## src/rtl/bram_arb_pkg.sv

```systemverilog
// Shared types and helpers for the block-RAM port A arbiter.
// The stage id is sized for the largest supported requester count.
package bram_arb_pkg;

  localparam int NUM_REQ_MAX = 16;
  localparam int ID_W = $clog2(NUM_REQ_MAX);

  typedef struct packed {
    logic            vld;
    logic [ID_W-1:0] id;
  } stage_t;

  function automatic logic [NUM_REQ_MAX-1:0] onehot(input logic [ID_W-1:0] idx);
    logic [NUM_REQ_MAX-1:0] oh;
    oh = '0;
    oh[idx] = 1'b1;
    return oh;
  endfunction

endpackage

```

## src/rtl/bram_port_a_arbiter_rr_arbiter.sv

```systemverilog
// Combinational round-robin pick: first valid requester at or after ptr, wrapping.
module rr_arbiter #(
  parameter int NUM_REQ = 4,
  localparam int PTR_W = $clog2(NUM_REQ)
) (
  input  logic [NUM_REQ-1:0] valid,
  input  logic [PTR_W-1:0]   ptr,
  output logic [NUM_REQ-1:0] grant,
  output logic [PTR_W-1:0]   grant_idx
);

  int               j;
  logic [PTR_W-1:0] idx;
  logic             found;

  always_comb begin
    grant     = '0;
    grant_idx = '0;
    found     = 1'b0;
    j         = 0;
    idx       = '0;
    for (int k = 0; k < NUM_REQ; k++) begin
      j = int'(ptr) + k;
      if (j >= NUM_REQ) j = j - NUM_REQ;
      idx = PTR_W'(j);
      if (!found && valid[idx]) begin
        found      = 1'b1;
        grant[idx] = 1'b1;
        grant_idx  = idx;
      end
    end
  end

endmodule

```

## src/rtl/bram_port_a_arbiter.sv

```systemverilog
// Shares RAM port A among NUM_REQ requesters, one access per cycle, and returns
// read data to the issuing requester two cycles after accept.
module bram_port_a_arbiter
  import bram_arb_pkg::*;
#(
  parameter int NUM_REQ    = 4,
  parameter int NB_COL     = 4,
  parameter int COL_WIDTH  = 8,
  parameter int ADDR_BITS  = 10,
  parameter int WORD_WIDTH = NB_COL * COL_WIDTH
) (
  input  logic                            clk_i,
  input  logic                            rst_ni,
  input  logic [NUM_REQ-1:0]              req_valid_i,
  output logic [NUM_REQ-1:0]              req_ready_o,
  input  logic [NUM_REQ*NB_COL-1:0]       req_we_i,
  input  logic [NUM_REQ*ADDR_BITS-1:0]    req_addr_i,
  input  logic [NUM_REQ*WORD_WIDTH-1:0]   req_wdata_i,
  output logic [NUM_REQ-1:0]              rsp_valid_o,
  output logic [WORD_WIDTH-1:0]           rsp_data_o,
  output logic                            ram_en_o,
  output logic [NB_COL-1:0]               ram_we_o,
  output logic [ADDR_BITS-1:0]            ram_addr_o,
  output logic [WORD_WIDTH-1:0]           ram_wdata_o,
  output logic                            ram_reg_en_o,
  output logic                            ram_reg_rst_o,
  input  logic [WORD_WIDTH-1:0]           ram_rdata_i
);

  localparam int PTR_W = $clog2(NUM_REQ);

  logic [PTR_W-1:0]       ptr;
  logic [NUM_REQ-1:0]     grant;
  logic [PTR_W-1:0]       grant_idx;
  logic                   rd_acc_p0;
  stage_t                 stg_p1;
  stage_t                 stg_p2;
  logic [NUM_REQ_MAX-1:0] rsp_oh;
  logic                   unused_oh;

  rr_arbiter #(.NUM_REQ(NUM_REQ)) u_rr (
    .valid     (req_valid_i),
    .ptr       (ptr),
    .grant     (grant),
    .grant_idx (grant_idx)
  );

  assign req_ready_o   = grant;
  assign ram_en_o      = |grant;
  assign ram_reg_rst_o = ~rst_ni;

  always_comb begin
    ram_we_o    = '0;
    ram_addr_o  = '0;
    ram_wdata_o = '0;
    for (int i = 0; i < NUM_REQ; i++) begin
      if (grant[i]) begin
        ram_we_o    = req_we_i[i*NB_COL +: NB_COL];
        ram_addr_o  = req_addr_i[i*ADDR_BITS +: ADDR_BITS];
        ram_wdata_o = req_wdata_i[i*WORD_WIDTH +: WORD_WIDTH];
      end
    end
  end

  assign rd_acc_p0 = ram_en_o && (ram_we_o == '0);

  always_ff @(posedge clk_i) begin
    if (!rst_ni) begin
      ptr <= '0;
    end else if (|grant) begin
      ptr <= (grant_idx == PTR_W'(NUM_REQ - 1)) ? '0 : grant_idx + 1'b1;
    end
  end

  // p0 -> p1: accept cycle; RAM array register loads at this edge
  // p1 -> p2: output register loads while ram_reg_en_o is high
  always_ff @(posedge clk_i) begin
    stg_p1.id <= ID_W'(grant_idx);
    stg_p2.id <= stg_p1.id;
    if (!rst_ni) begin
      stg_p1.vld <= 1'b0;
      stg_p2.vld <= 1'b0;
    end else begin
      stg_p1.vld <= rd_acc_p0;
      stg_p2.vld <= stg_p1.vld;
    end
  end

  assign ram_reg_en_o = stg_p1.vld;

  // p2: RAM output register holds the data for the requester in stg_p2
  assign rsp_oh    = onehot(stg_p2.id);
  assign unused_oh = ^rsp_oh;

  always_comb begin
    rsp_valid_o = '0;
    for (int i = 0; i < NUM_REQ; i++) begin
      rsp_valid_o[i] = stg_p2.vld & rsp_oh[i];
    end
  end

  assign rsp_data_o = ram_rdata_i;

endmodule
```

## config.mk

```make
export PLATFORM = asap7
export DESIGN_NAME = bram_port_a_arbiter
export DESIGN_NICKNAME = d
export VERILOG_FILES = /design/src/rtl/bram_arb_pkg.sv /design/src/rtl/bram_port_a_arbiter_rr_arbiter.sv /design/src/rtl/bram_port_a_arbiter.sv
export SDC_FILE = /design/constraint.sdc
export NUM_CORES = 1
export LEC_CHECK = 0
export BUFFER_PORTS_ARGS = -buffer_cell BUFx2_ASAP7_75t_R
export CORE_AREA = 0.5 0.5 10.2 10.4
export CORNER = TC
export CTS_CLUSTER_SIZE = 12
export DETAILED_ROUTE_END_ITERATION = 8
export DIE_AREA = 0 0 10.7 10.9
export GPL_TIMING_DRIVEN = 1
export PLACE_DENSITY_LB_ADDON = 0.1
export SLEW_MARGIN = 40
export SYNTH_ARGS = -nofsm -noshare
export SYNTH_HDL_FRONTEND = slang
export SYNTH_SLANG_ARGS = --single-unit
```

## constraint.sdc

```tcl
# times in ps, capacitances in fF
create_clock -name clk_i -period 510 [get_ports clk_i]
set_input_delay 51 -clock clk_i [delete_from_list [all_inputs] [get_ports clk_i]]
set_output_delay 51 -clock clk_i [all_outputs]
set_load 2 [all_outputs]
```

==> run metrics, run 1 <==
Worst slew margin=0.466; number of global-route vias before repair=~3300; Setup CP Type=flip-flop to output port; largest net degree at the start of global routing=47; # DRC=0; via count=between 3000 and 4000; Distinct cells, synth=26; total clock sinks=8; Layout Nets=634; FF+latch area=2.33 µm²; fin crit share=0.899; CTS tree=done; Gates resized, CTS repair=0; Critical Path Fanout Max=between 40 and 50; Avg Cell Area, Syn=0.113 µm²; Max Transition Viols Final=0; DPL Wire Length=965 µm; antenna-violating nets left=0; leading post-synthesis cells by cell area=AO222x2 (31%), AO21x1 (19%), BUFx2 (15%); Total Neg Setup Slack=0 ps; most common flop cell mapped by yosys=DFFHQNx1; n_diodes=0; multi-input logic area=16.5 µm²; Initial Utilization=0.258; Die H=10.9 µm; GRT Max-Usage Layer=M3; post-synth top area share=0.312; port bufs=246; violation count after the first detailed-route iteration=34; HP Class=primary input to flip-flop; M3 usage=0.195; Mapped Area=about 24 µm²; gp weighted congestion=0.636; crit start category=flip-flop; RSZ-0062 raised after global routing=false; Worst-Margin Slew=roughly 170 ps; Hold Fails Final Rpt=0; area delta synth->final=68.5%; Placement Setup Slack=108 ps; Worst Path Required=459 ps; FFs w/ async S/R, synth=0; Clk Tree Root Cell=BUFx2; first-pass GRT wire length=1640 µm; # H-tree levels=1; Yosys reg bits=8; Final WS setup=approximately 52 ps; YS warnings=1; Fill cells=551; post-synthesis net count=435; clk_skew=2.02 ps; cts hold-fix bufs=0; DIE AREA=approximately 120 µm²; global-route track usage on M4=0.0863; critical path capture point type=output port; worst-skew pair later-pin latency=~37 ps; vias per std cell=6.89; Arrival @ worst endpoint=407 ps; number of iterations in the first detailed-routing pass=3; top cell types by occurrence after synthesis=AO21x1 (51), BUFx2 (49), AO222x2 (43), INVx1 (15), DFFHQNx1 (8); Max VDD drop=1280 µV; Remaining Overflow, GRT=0; IO Pins=between 300 and 400; post-synthesis sequential area ratio=0.0968; Die Wd=10.7 µm; Clock Path Buffers=2; setup repair bufs after CTS=0; GR Util M2=0.195; Clk pin slew, worst setup/hold paths=15 ps; post-synthesis cell count=213; GRT Total Usage=0.112; share of cells above drive strength 1=0.761; minimum clock period=~460 ps; Pleak=0.0338 µW; # rows=36; fmax=2180 MHz; Yosys top cell by area=AO222x2; drt total wl=1140 µm; Setup violations, final=0; top-count cell post-synth=AO21x1; status=finished, final reports clean; Pwr per Cell Area=3850 nW/µm²; Core Area=93.4 µm²; drt wl/cell=2.36 µm; Max Cap Viol=0; CTS Buf Count=3
[layer usage]
metal | up-vias | routed length, µm
M7 | - | 0
M6 | 0 | 2
M5 | 14 | 145
M4 | 166 | 223
M3 | 383 | 448
M2 | 1529 | 318
M1 | 1231 | -
[cell usage in the layout (no fill, tap or decap), drive strengths merged]
master / instances
AO221: 1
AOI221: 2
AO21: 51
AO32: 1
AO22: 3
AOI211: 1
DFFHQN: 8
AO31: 1
OR4: 1
NAND2: 1
OR3: 2
OAI21: 2
AND2: 6
NOR2: 2
INV: 16
OA21: 1
AND3: 4
AND5: 1
AO222: 43
BUF: 255
AOI21: 3
OA211: 4
OAI22: 1
[worst max-delay path: stages, from the launching register on]
cell and delay, ps:
DFFHQNx1 90, INVx2 32, AO21x1 30, OA211x2 81, AO222x2 68, AO21x1 23, BUFx2 22
[worst paths after layout]
kind,slack [ps],startpoint,cells after the start,endpoint
worst max register to register,130,ptr[1],7,ram_reg_en_o
worst max-delay path,52,ptr[1],6,ram_wdata_o[23]
worst min-delay path,40,rst_ni,2,stg_p2[4]
worst min register to register,43,stg_p1[0],1,stg_p2[0]
[final cells by class]
type                            instances  share of cell area
Timing Repair Buffer                  252               0.462
Multi-Input combinational cell        131               0.405
Sequential cell                         8              0.0575
Clock buffer                            3             0.00539
Inverter                               16              0.0176
Tap cell                               72              0.0517
[registers in the layout (all words and copies together), names as in the netlist]
| register | flops |
|---|---|
| ptr | 2 |
| ram_reg_en_o | 1 |
| stg_p1 | 2 |
| stg_p2 | 3 |
[where the power goes]
part	internal, µW	total [µW]	leakage [µW]	switching (µW)
sequential	21.5	23.8	0.00182	2.32
clock	5.99	11.7	0.000205	5.68
combinational	69.4	121	0.0318	51.2
total	97.0	156	0.0338	59.2
[through the flow]
stage | hold WS [ps] | utilization | power (µW) | std cells | area [µm²]
6_report | 40.4 | 0.435 | 156 | 482 | 40.6
3_5_place_dp | 42.7 | 0.428 | 144 | 477 | 39.9
4_1_cts | 39.3 | 0.430 | 156 | 480 | 40.2
3_3_place_gp | 42.4 | 0.428 | 145 | 477 | 39.9
2_1_floorplan | 42.4 | - | 103 | 213 | 24.1
5_1_grt | 40.0 | 0.435 | 163 | 482 | 40.6
[logic make-up (layout without fill, tap and decap cells)]
kind of cell / count (synthesis) / in the layout / share of synthesized area
buf+inv: 74 / 271 / 0.220
flops: 8 / 8 / 0.0968
simple gates: 17 / 17 / 0.0708
compound gates: 114 / 114 / 0.612
Note: power is estimated with default switching activity, not from simulation.
==> inputs of run 2 (changes only) <==
==> constraint.sdc (replaced) <==
# times in ps, capacitances in fF
create_clock -name clk_i -period 510 [get_ports clk_i]
set_input_delay 25.5 -clock clk_i [delete_from_list [all_inputs] [get_ports clk_i]]
set_output_delay 25.5 -clock clk_i [all_outputs]
set_load 2 [all_outputs]
==> run metrics, run 2 (same netlist as run 1, synthesis figures left out) <==
status=finished, final reports clean; Worst Path Required=485 ps; area delta synth->final=69.1%; worst-path cell chain=INVx2, NAND2x1, AND3x1, BUFx3, AO222x2, AO21x1, BUFx2; crit-path max cell delay=91 ps; Pleak=0.0340 µW; Die H=10.9 µm; port bufs=246; Clk Tree Root Cell=BUFx2; largest net degree at the start of global routing=48; commonest non-fill, non-tap cells in the layout=BUFx2 (249), AO21x1 (51), AO222x2 (43); n_diodes=0; # rows=36; DIE AREA=~120 µm²; IO Pins=311; antenna-violating nets left=0; fin crit share=0.835; Layout Nets=~640; number of iterations in the first detailed-routing pass=4; share of cells above drive strength 1=0.762; flop2flop setup slack=around 140 ps; setup repair bufs after CTS=0; # H-tree levels=1; number of global-route vias before repair=3460; minimum clock period=around 430 ps; Seq pwr share=0.151; gp weighted congestion=0.658; fmax=2350 MHz; Max Transition Viols Final=0; Max Cap Viol=0; DPL Wire Length=981 µm; worst-skew pair later-pin latency=37 ps; Setup CP Type=flip-flop to output port; # DRC=0; vias per std cell=6.99; biggest regs=stg_p2: 3 flops, ptr: 2 flops, stg_p1: 2 flops; cts hold-fix bufs=0; Pwr per Cell Area=between 3000 and 4000 nW/µm²; Clock Power Share=0.077; drt wl/cell=2.41 µm; CTS tree=done; via count=about 3400; placed insts=479; critical path capture point type=output port; Setup violations, final=0; Arrival @ worst endpoint=401 ps; Initial Utilization=0.258; Total Neg Setup Slack=0 ps; clk_skew=2.30 ps; crit start category=flip-flop; RSZ-0062 raised after global routing=false; drt total wl=1170 µm; Clock Path Buffers=2; CTS Buf Count=3; Worst slew margin=0.517; internal power=97.3 µW; Worst-Margin Slew=155 ps; Clk pin slew, worst setup/hold paths=approximately 16 ps; first-pass GRT wire length=1710 µm; Gates resized, CTS repair=0; Critical Path Fanout Max=21; GRT Total Usage=0.116; Hold Fails Final Rpt=0; Largest Register=stg_p2; Core Area=between 90 and 100 µm²; total clock sinks=8; Remaining Overflow, GRT=0; P_sw=60.0 µW; switching share of power=0.381; HP Class=primary input to flip-flop; most common cell after layout, fill and taps aside=BUFx2; Max VDD drop=1230 µV; max reg flops=3; Die Wd=10.7 µm; violation count after the first detailed-route iteration=between 60 and 70; Final Instance Count excl. Fillers=~480; critical path's slowest cell=AND3x1; combinational power share=0.772
[run 2: cell types whose count changed in the layout (fill, tap and decap cells not counted), sizes merged]
cell | before | now
BUF | 255 | 257
[run 2: path summary, 6_finish.rpt]
kind	start	endpoint	cells past startpoint
min reg2reg	stg_p1[1]	stg_p2[1]	1
max	ptr[1]	ram_wdata_o[24]	7
min	rst_ni	stg_p2[4]	2
max reg2reg	ptr[1]	ram_reg_en_o	6
[run 2: final cells by class]
| class | instances | area (µm²) |
|---|---|---|
| well taps | 72 | 2.10 |
| clock buffers | 3 | 0.219 |
| inverters | 16 | 0.714 |
| flip-flops and latches | 8 | 2.33 |
| multi-input cells | 131 | 16.5 |
| repair buffers | 254 | 18.9 |
| fillers | 536 | 52.7 |
[run 2: layer usage]
layer,routed length (µm),global-route usage,share of wire,vias up
M1,-,-,-,1235
M2,317,0.196,0.27,1569
M3,476,0.211,0.41,388
M4,228,0.0870,0.20,176
M5,143,0.0795,0.12,14
M6,2,0.00294,0.0017,0
M7,0,0,0,-
[run 2: power groups by stage]
| stage | clock [µW] | combinational (µW) | sequential, µW |
|---|---|---|---|
| after floorplan | 0 | 79.9 | 23.1 |
| after global placement | 0 | 121 | 24.3 |
| after detailed placement | 0 | 121 | 24.4 |
| after CTS | 12.1 | 121 | 23.8 |
| after global routing | 12.7 | 127 | 24.0 |
| final | 12.1 | 122 | 23.8 |
[run 2: critical path, delay by kind of cell (launching register included)]
kind | cells | cell delay (ps)
AO/OA/AOI/OAI | 2 | 47
buffers and inverters | 3 | 103
flip-flops | 1 | 90
AND/OR/NAND/NOR | 2 | 118
[run 2: stage by stage]
stage	hold WS [ps]	setup slack (ps)	cell area [µm²]	power, µW	utilization
3_3_place_gp	42.7	130	40.1	145	0.429
5_1_grt	14.1	66.8	40.8	163	0.436
6_report	14.2	83.9	40.8	157	0.436
3_5_place_dp	42.7	127	40.1	145	0.429
2_1_floorplan	31.5	225	24.1	103	-
4_1_cts	14.6	83.9	40.3	157	0.431
